==> config.mk <==
export PLATFORM = ihp-sg13g2
export DESIGN_NAME = system_controller
export DESIGN_NICKNAME = d
export VERILOG_FILES = /design/src/rtl/system_controller.sv
export SDC_FILE = /design/constraint.sdc
export NUM_CORES = 1
export LEC_CHECK = 0
export BUFFER_PORTS_ARGS = -buffer_cell sg13g2_buf_2
export CORE_ASPECT_RATIO = 0.9
export CORE_UTILIZATION = 50
export CTS_BUF_LIST = sg13g2_buf_4
export CTS_CLUSTER_DIAMETER = 40
export DETAILED_ROUTE_END_ITERATION = 12
export PLACE_DENSITY_LB_ADDON = 0.08
export RECOVER_POWER = 100
export SLEW_MARGIN = 5
export SYNTH_ARGS = -nofsm -noshare
export SYNTH_HDL_FRONTEND = slang
export SYNTH_SLANG_ARGS = --single-unit
==> constraint.sdc <==
create_clock -name clk -period 1.03 [get_ports clk]
set_input_delay 0.103 -clock clk [delete_from_list [all_inputs] [get_ports clk]]
set_output_delay 0.103 -clock clk [all_outputs]
set_load 0.05 [all_outputs]
==> src/rtl/system_controller.sv <==
// Sequencing controller for the memory shift register: turns single host commands into
// mutually exclusive load/run/output strobes, counting bits and generations.
module system_controller #(
  parameter int DATA_SIZE = 64,
  parameter int GEN_WIDTH = 16
) (
  input  logic                 clk,
  input  logic                 reset_n,
  input  logic                 cmd_valid,
  output logic                 cmd_ready,
  input  logic [1:0]           cmd_op,
  input  logic [GEN_WIDTH-1:0] cmd_count,
  input  logic                 serial_in_valid,
  input  logic                 serial_out_ready,
  output logic                 load_mode,
  output logic                 run_mode,
  output logic                 output_mode,
  output logic                 serial_out_valid,
  output logic [GEN_WIDTH-1:0] gen_remaining,
  output logic                 busy,
  output logic                 done
);

  localparam int CW = (DATA_SIZE > 2) ? $clog2(DATA_SIZE) : 1;
  localparam logic [CW-1:0] LAST_BIT = CW'(DATA_SIZE - 1);

  localparam logic [1:0] OP_NOP    = 2'b00;
  localparam logic [1:0] OP_LOAD   = 2'b01;
  localparam logic [1:0] OP_RUN    = 2'b10;
  localparam logic [1:0] OP_OUTPUT = 2'b11;

  typedef enum logic [1:0] {
    S_IDLE   = 2'b00,
    S_LOAD   = 2'b01,
    S_RUN    = 2'b10,
    S_OUTPUT = 2'b11
  } state_e;

  state_e                 state_q;
  logic [CW-1:0]          bit_cnt_q;
  logic [GEN_WIDTH-1:0]   gen_q;
  logic                   done_q;
  logic                   sov_q;
  logic                   bit_strobe;

  // Mode strobes follow the handshake inputs combinationally so a stall withholds them in-cycle.
  always_comb begin
    load_mode   = 1'b0;
    run_mode    = 1'b0;
    output_mode = 1'b0;
    case (state_q)
      S_LOAD:   load_mode   = serial_in_valid;
      S_RUN:    run_mode    = 1'b1;
      S_OUTPUT: output_mode = serial_out_ready;
      default:  run_mode    = 1'b0;
    endcase
  end

  assign bit_strobe       = load_mode | output_mode;
  assign cmd_ready        = (state_q == S_IDLE);
  assign busy             = (state_q != S_IDLE);
  assign done             = done_q;
  assign serial_out_valid = sov_q;
  assign gen_remaining    = gen_q;

  // Command sequencing, bit/generation counting and the registered status outputs.
  always_ff @(posedge clk or negedge reset_n) begin
    if (!reset_n) begin
      state_q   <= S_IDLE;
      bit_cnt_q <= '0;
      gen_q     <= '0;
      done_q    <= 1'b0;
      sov_q     <= 1'b0;
    end else begin
      done_q <= 1'b0;
      sov_q  <= output_mode;
      case (state_q)
        S_IDLE: begin
          if (cmd_valid) begin
            case (cmd_op)
              OP_LOAD: begin
                state_q   <= S_LOAD;
                bit_cnt_q <= '0;
              end
              OP_OUTPUT: begin
                state_q   <= S_OUTPUT;
                bit_cnt_q <= '0;
              end
              OP_RUN: begin
                // A zero-generation run completes immediately without touching memory.
                if (cmd_count != '0) begin
                  state_q <= S_RUN;
                  gen_q   <= cmd_count;
                end else begin
                  done_q  <= 1'b1;
                end
              end
              OP_NOP:  state_q <= S_IDLE;
              default: state_q <= S_IDLE;
            endcase
          end
        end
        S_LOAD, S_OUTPUT: begin
          if (bit_strobe) begin
            if (bit_cnt_q == LAST_BIT) begin
              state_q   <= S_IDLE;
              bit_cnt_q <= '0;
              done_q    <= 1'b1;
            end else begin
              bit_cnt_q <= bit_cnt_q + CW'(1);
            end
          end
        end
        S_RUN: begin
          gen_q <= gen_q - GEN_WIDTH'(1);
          if (gen_q == GEN_WIDTH'(1)) begin
            state_q <= S_IDLE;
            done_q  <= 1'b1;
          end
        end
        default: state_q <= S_IDLE;
      endcase
    end
  end

endmodule

; Word-level counts from Yosys, hierarchy flattened
; Cells that the tools add are included.
[classes]
n_addsub = 2
n_mul = 0
n_div = 0
n_lt_le_gt_ge = 0
eq_ne = 16
shift = 0
muxes = 26
bitwise = 1
reduce_logical = 11
[ops]
columns = op, count
row1 = $mux W16, 3
row2 = $pmux W16 S2, 1
row3 = $mux W6, 4
row4 = $eq A16 B1 Y1 const B, 1
row5 = $reduce_bool A16 Y1, 1
row6 = $sub A16 B1 Y16 const B, 1
row7 = $pmux W6 S2, 1
row8 = $mux W2, 5
row9 = $ne A2 B2 Y1 const B, 5
row10 = $mux W1, 9
row11 = $eq A2 B2 Y1 const B, 4
row12 = $pmux W2 S4, 1
row13 = $reduce_and A4 Y1, 2
row14 = $add A6 B1 Y6 const B, 1
row15 = $eq A6 B6 Y1 const B, 1
row16 = $pmux W2 S3, 1
row17 = $reduce_bool A2 Y1, 3
row18 = $reduce_and A5 Y1, 1
row19 = $eq A2 B1 Y1 const B, 2
row20 = $logic_not A2 Y1, 2
row21 = $ne A2 B1 Y1 const B, 2
row22 = $reduce_or A2 Y1, 2
row23 = $ne A3 B3 Y1 const B, 1
row24 = $pmux W1 S3, 1
row25 = $or A1 B1 Y1, 1
[totals]
register_bits = 26
latchBits = 0
mem_bits_rw = 0
rom_bits = 0
input_bits = 23
output_inout_bits = 23
elab_cells = 61
mem_count = 0

; Longest topological paths before layout
[depth]
word_depth = 5
mapped_depth = 7

; Worst setup path after synthesis
; Ideal clock, no wire load.
[synth_path]
kind = register -> register
startpoint = register gen_q[0] (netlist: gen_remaining[0])
endpoint = register gen_q[15] (netlist: gen_remaining[15])
arrival_ns = 1.068
t_required_ns = 0.911
path_slack_ns = -0.157
stages_incl_launch_ff = 7
path_cell_list = dfrbpq_1 -> nor4_2 -> and2_1 -> buf_8 -> nand3_1 -> o21ai_1 -> nand2b_1
[synth_via]
elab_chain_len = 2
[synth_lines]
columns = element, line_no
row1 = from (decl), 41  ; logic [GEN_WIDTH-1:0] gen_q;
row2 = from (signal assigned), 93  ; gen_q <= cmd_count;
row3 = from (signal assigned), 115  ; gen_q <= gen_q - GEN_WIDTH'(1);
row4 = $sub A16 B1 Y16, 115
row5 = $pmux W16 S2, 77  ; case (state_q)
; Every way passes these cells.
; A chain may end at the register's enable or synchronous reset.

; Worst setup path in the final report
[layout_path]
startpoint = register gen_q[2] (netlist: gen_remaining[2])
endpoint = register gen_q[13] (netlist: gen_remaining[13])
; The elaborated chain is that of the path after synthesis.

==> report_table.html <==
<table>
<tr><th>Metric</th><th>Value</th></tr>
<tr><th colspan="2">Pwr</th></tr>
<tr><td>Net Switching</td><td>0.271 mW</td></tr>
<tr><td>Proportion of power drawn by combinational gates</td><td>0.044</td></tr>
<tr><td>Overall power of the completed layout</td><td>1.81 mW</td></tr>
<tr><td>Clock power frac</td><td>0.232</td></tr>
<tr><td>Portion of total power attributed to sequential cells</td><td>0.724</td></tr>
<tr><td>Power Density</td><td>416 nW/µm²</td></tr>
<tr><td>Internal Pwr Total</td><td>~1.5 mW</td></tr>
<tr><td>Static power due to leakage</td><td>122 nW</td></tr>
<tr><td>Share of total power consumed by net switching</td><td>0.150</td></tr>
<tr><td>Maximum vdd ir drop</td><td>4010 µV</td></tr>
<tr><th colspan="2">CTS</th></tr>
<tr><td>Post-CTS clock slew at the launch and capture registers of the worst setup and hold paths</td><td>approximately 60 ps</td></tr>
<tr><td>CTS Buf Count</td><td>5</td></tr>
<tr><td>Cell chosen for the clock root</td><td>buf_4</td></tr>
<tr><td>Worst-skew pair later-pin latency</td><td>200 ps</td></tr>
<tr><td>CTS Hold Buffers Added</td><td>0</td></tr>
<tr><td>Sinks on Clock Net</td><td>26</td></tr>
<tr><td>TritonCTS clock tree</td><td>built</td></tr>
<tr><td>CTS H-tree lvls</td><td>2</td></tr>
<tr><td>Buffers from clock root to sink, at most</td><td>2</td></tr>
<tr><th colspan="2">Yosys</th></tr>
<tr><td>Cell count after synthesis</td><td>209</td></tr>
<tr><td>Library cell occupying the most area in the post-synthesis netlist</td><td>dfrbpq_1</td></tr>
<tr><td>Leading post-synthesis cells by cell area</td><td>dfrbpq_1 42%, o21ai_1 11%, nand3_1 5.1%</td></tr>
<tr><td>Leading register cell type out of synthesis</td><td>dfrbpq_1</td></tr>
<tr><td>Number of warnings reported in the yosys synthesis log</td><td>1</td></tr>
<tr><td>Count of unique library cells instantiated by Yosys</td><td>31</td></tr>
<tr><td>Number of synthesized register bits</td><td>26</td></tr>
<tr><td>Post-synth design cell area</td><td>3020 µm²</td></tr>
<tr><td>Part of the Yosys area used for sequential elements</td><td>0.422</td></tr>
<tr><td>Top cell type's share of synthesized area</td><td>0.422</td></tr>
<tr><td>Nets in the synthesized netlist</td><td>232</td></tr>
<tr><td>Mapped Avg Cell Area</td><td>14.4 µm²</td></tr>
<tr><th colspan="2">Floorplanning</th></tr>
<tr><td>Width of the chip</td><td>117 µm</td></tr>
<tr><td>Die Y</td><td>roughly 110 µm</td></tr>
<tr><td>Total core area</td><td>roughly 5900 µm²</td></tr>
<tr><td>Tapcell Cnt</td><td>0</td></tr>
<tr><td>I/O pin total</td><td>46</td></tr>
<tr><td>Area enclosed by the die boundary</td><td>12700 µm²</td></tr>
<tr><td>Total number of placement rows</td><td>19</td></tr>
<tr><td>Initial standard-cell utilization of the core</td><td>0.515</td></tr>
<tr><th colspan="2">STA</th></tr>
<tr><td>Final Hold Viols</td><td>0</td></tr>
<tr><td>Slew Limit Fails</td><td>0</td></tr>
<tr><td>Fin worst setup slack</td><td>-77.8 ps</td></tr>
<tr><td>Max Clock Freq</td><td>about 900 MHz</td></tr>
<tr><td>Final setup vio count</td><td>10</td></tr>
<tr><td>Tmin final</td><td>1110 ps</td></tr>
<tr><td>Headroom to the max-slew limit</td><td>0.910</td></tr>
<tr><td>Share of the clock period used by the worst path</td><td>1.08</td></tr>
<tr><td>Unrepaired setup endpoints after global routing</td><td>yes</td></tr>
<tr><td>Pins over their fanout limit</td><td>0</td></tr>
<tr><td>Transition time of the tightest slew-check pin</td><td>around 230 ps</td></tr>
<tr><td>Maximum clock skew at final layout</td><td>a little over 10 ps</td></tr>
<tr><th colspan="2">Global routing</th></tr>
<tr><td>Global-route total usage across every layer</td><td>0.0766</td></tr>
<tr><td>Largest net degree at the start of global routing</td><td>9</td></tr>
<tr><td>Vias in the first global route</td><td>1953</td></tr>
<tr><td>Global-route wire length before repair</td><td>11400 µm</td></tr>
<tr><td>Number of antenna violations at the first check in global routing</td><td>0</td></tr>
<tr><td>Leftover overflow at the end of global routing</td><td>0</td></tr>
<tr><th colspan="2">Finish</th></tr>
<tr><td>Total number of nets in the final design</td><td>370</td></tr>
<tr><td>Fraction of final layout cells sized beyond drive strength 1</td><td>0.244</td></tr>
<tr><td>Area delta synth-&gt;final</td><td>44.2%</td></tr>
<tr><td>Final core utilization</td><td>0.743</td></tr>
<tr><td>Count of inserted antenna diode cells</td><td>0</td></tr>
<tr><td># fillers</td><td>288</td></tr>
<tr><th colspan="2">Hold path</th></tr>
<tr><td>Min-delay src</td><td>serial_out_ready</td></tr>
<tr><td>WHS Path Cells</td><td>3</td></tr>
<tr><td>Hold Crit Class</td><td>in2reg</td></tr>
<tr><th colspan="2">Critical path</th></tr>
<tr><td>Register-to-Register Path Depth</td><td>7</td></tr>
<tr><td>Kind of capture point of the worst setup path</td><td>flip-flop</td></tr>
<tr><td>Crit Path Max Fanout</td><td>8</td></tr>
<tr><td>Levels on crit path</td><td>7</td></tr>
<tr><td>Cell with the largest stage delay on the worst path</td><td>dfrbpq_2</td></tr>
<tr><td>Maximum cell stage delay along the critical path</td><td>200 ps</td></tr>
<tr><td>Crit path max-delay family</td><td>simple AND/OR/NAND/NOR gates</td></tr>
<tr><td>Data arrival at the endpoint of the critical path</td><td>1200 ps</td></tr>
<tr><td>R2r startpoint</td><td>gen_remaining[2]$_DFFE_PN0P_</td></tr>
<tr><td>Cell breakdown of the critical path</td><td>nor4_2 -&gt; buf_2 -&gt; and2_2 -&gt; buf_1 -&gt; nand4_1 -&gt; o21ai_1 -&gt; a21oi_1</td></tr>
<tr><td>Worst Setup SP</td><td>gen_remaining[2]$_DFFE_PN0P_</td></tr>
<tr><td>Category of the worst setup path launch point</td><td>flip-flop</td></tr>
<tr><td>Classification of the worst setup path</td><td>reg2reg</td></tr>
<tr><td>CP bufs+invs</td><td>2</td></tr>
<tr><td>Worst Path Required</td><td>1120 ps</td></tr>
<tr><th colspan="2">Drt</th></tr>
<tr><td>Number of routed nets with antenna violations</td><td>0</td></tr>
<tr><td>DRC violations left</td><td>0</td></tr>
<tr><td>Count of routing violations after the opening detailed-route iteration</td><td>107</td></tr>
<tr><td>Wirelength, routed</td><td>7280 µm</td></tr>
<tr><td>Iteration count of the initial detailed-routing pass</td><td>4</td></tr>
<tr><td>Count of vias placed by the detailed router</td><td>between 1.5k and 2k</td></tr>
<tr><td>Vias per std cell</td><td>roughly 5.6</td></tr>
<tr><td>Average wire per cell in the routed design</td><td>20.9 µm</td></tr>
<tr><th colspan="2">Placed design</th></tr>
<tr><td>GP Congestion</td><td>0.490</td></tr>
<tr><td>HPWL after detailed placement</td><td>5700 µm</td></tr>
<tr><td>Port Buffers</td><td>45</td></tr>
<tr><th colspan="2">Flow run</th></tr>
<tr><td>Number of max-capacitance violations reported</td><td>0</td></tr>
<tr><th colspan="2">Outcome</th></tr>
<tr><td>Outcome</td><td>finished, violations left</td></tr>
<tr><td>Failing checks</td><td>setup timing</td></tr>
</table>
## flip-flops by register name (all words and copies together), names as in the netlist
register	count
gen_remaining	16
bit_cnt_q	6
done	1
state_q	2
serial_out_valid	1
## power by group through the flow
stage / combinational, mW / sequential (mW) / clock (mW)
after floorplan: 0.00905 / 1.33 / 0
after global placement: 0.0777 / 1.33 / 0
after detailed placement: 0.0784 / 1.33 / 0
after CTS: 0.0789 / 1.31 / 0.423
after global routing: 0.0887 / 1.31 / 0.461
final: 0.0801 / 1.31 / 0.420
## metal layers
layer,vias up,part of all wire,wire length (µm),global-route usage
Metal1,1057,-,-,-
Metal4,0,0.029,213,0
Metal5,-,0,0,0
Metal3,50,0.42,3050,0.119
Metal2,852,0.55,4010,0.197
## placed cells by master (no fill, tap or decap), types with 4 or more instances in the layout
| master | synthesis | routed |
|---|---|---|
| a21o_1 | 5 | 5 |
| a21oi_1 | 15 | 13 |
| a22oi_1 | 11 | 11 |
| and2_1 | 12 | 10 |
| buf_1 | 5 | 89 |
| buf_2 | 0 | 42 |
| buf_4 | 4 | 8 |
| buf_8 | 2 | 7 |
| dfrbpq_1 | 26 | 17 |
| dfrbpq_2 | 0 | 9 |
| inv_1 | 15 | 18 |
| nand2_1 | 12 | 11 |
| nand2b_1 | 5 | 5 |
| nand3_1 | 17 | 17 |
| nand4_1 | 6 | 6 |
| nor2_1 | 8 | 7 |
| nor3_1 | 6 | 4 |
| nor4_1 | 9 | 4 |
| nor4_2 | 2 | 7 |
| o21ai_1 | 36 | 36 |
## synthesized netlist by cell type, types with 2 or more instances
| cell | number |
|---|---|
| a21o_1 | 5 |
| a21oi_1 | 15 |
| a22oi_1 | 11 |
| and2_1 | 12 |
| buf_1 | 5 |
| buf_4 | 4 |
| buf_8 | 2 |
| dfrbpq_1 | 26 |
| inv_1 | 15 |
| nand2_1 | 12 |
| nand2b_1 | 5 |
| nand3_1 | 17 |
| nand4_1 | 6 |
| nor2_1 | 8 |
| nor3_1 | 6 |
| nor4_1 | 9 |
| nor4_2 | 2 |
| o21ai_1 | 36 |
## kinds of logic (layout without fill, tap and decap cells)
logic type	after synthesis	in the layout	synth area share
simple gates	86	86	0.272
mux	1	1	0.00601
xor+xnor	1	1	0.00481
buf+inv	27	166	0.0763
compound gates	68	68	0.219
flops	26	26	0.422
## cell type report
| type | count | area (µm²) | area share |
|---|---|---|---|
| Clock buffer | 5 | 72.6 | 0.0167 |
| Sequential cell | 26 | 1290 | 0.296 |
| Clock inverter | 3 | 16.3 | 0.00375 |
| Timing Repair Buffer | 142 | 1280 | 0.294 |
| Multi-Input combinational cell | 156 | 1610 | 0.369 |
| Inverter | 16 | 88.9 | 0.0204 |
## stage by stage
stage / hold WS, ps / setup slack [ps] / TNS, ps / cells / area, µm²
finish: 161 / -77.8 / -413 / 348 / 4350
floorplan: 200 / -123 / -1600 / 209 / 3040
global placement: 299 / -91.6 / -966 / 323 / 3940
CTS: 156 / -56.4 / -429 / 334 / 4120
global route: 163 / -165 / -1870 / 348 / 4350
detailed placement: 301 / -128 / -1590 / 323 / 3940
## worst paths after layout
kind,slack [ps],endpoint
setup / recovery,-80,gen_remaining[13]$_DFFE_PN0P_
hold / removal,160,serial_out_valid$_DFF_PN0_
setup reg to reg,-80,gen_remaining[13]$_DFFE_PN0P_
hold reg to reg,330,bit_cnt_q[5]$_DFFE_PN0P_
max in group asynchronous,490,gen_remaining[15]$_DFFE_PN0P_
min in group asynchronous,260,gen_remaining[5]$_DFFE_PN0P_
## worst reg2reg max path: stages, from the launching register on
cell      delay (ps)
dfrbpq_2         200
nor4_2           130
buf_2            130
and2_2           160
buf_1             90
nand4_1          130
o21ai_1           80
a21oi_1           80
## repair_timing
| action | CTS | global route |
|---|---|---|
| gates resized for setup | 12 | 24 |
| setup endpoints to repair | 16 | 28 |
| pin swaps | 13 | 29 |
| setup buffers | 3 | 14 |
No activity file was read; power rests on OpenSTA's default activity.
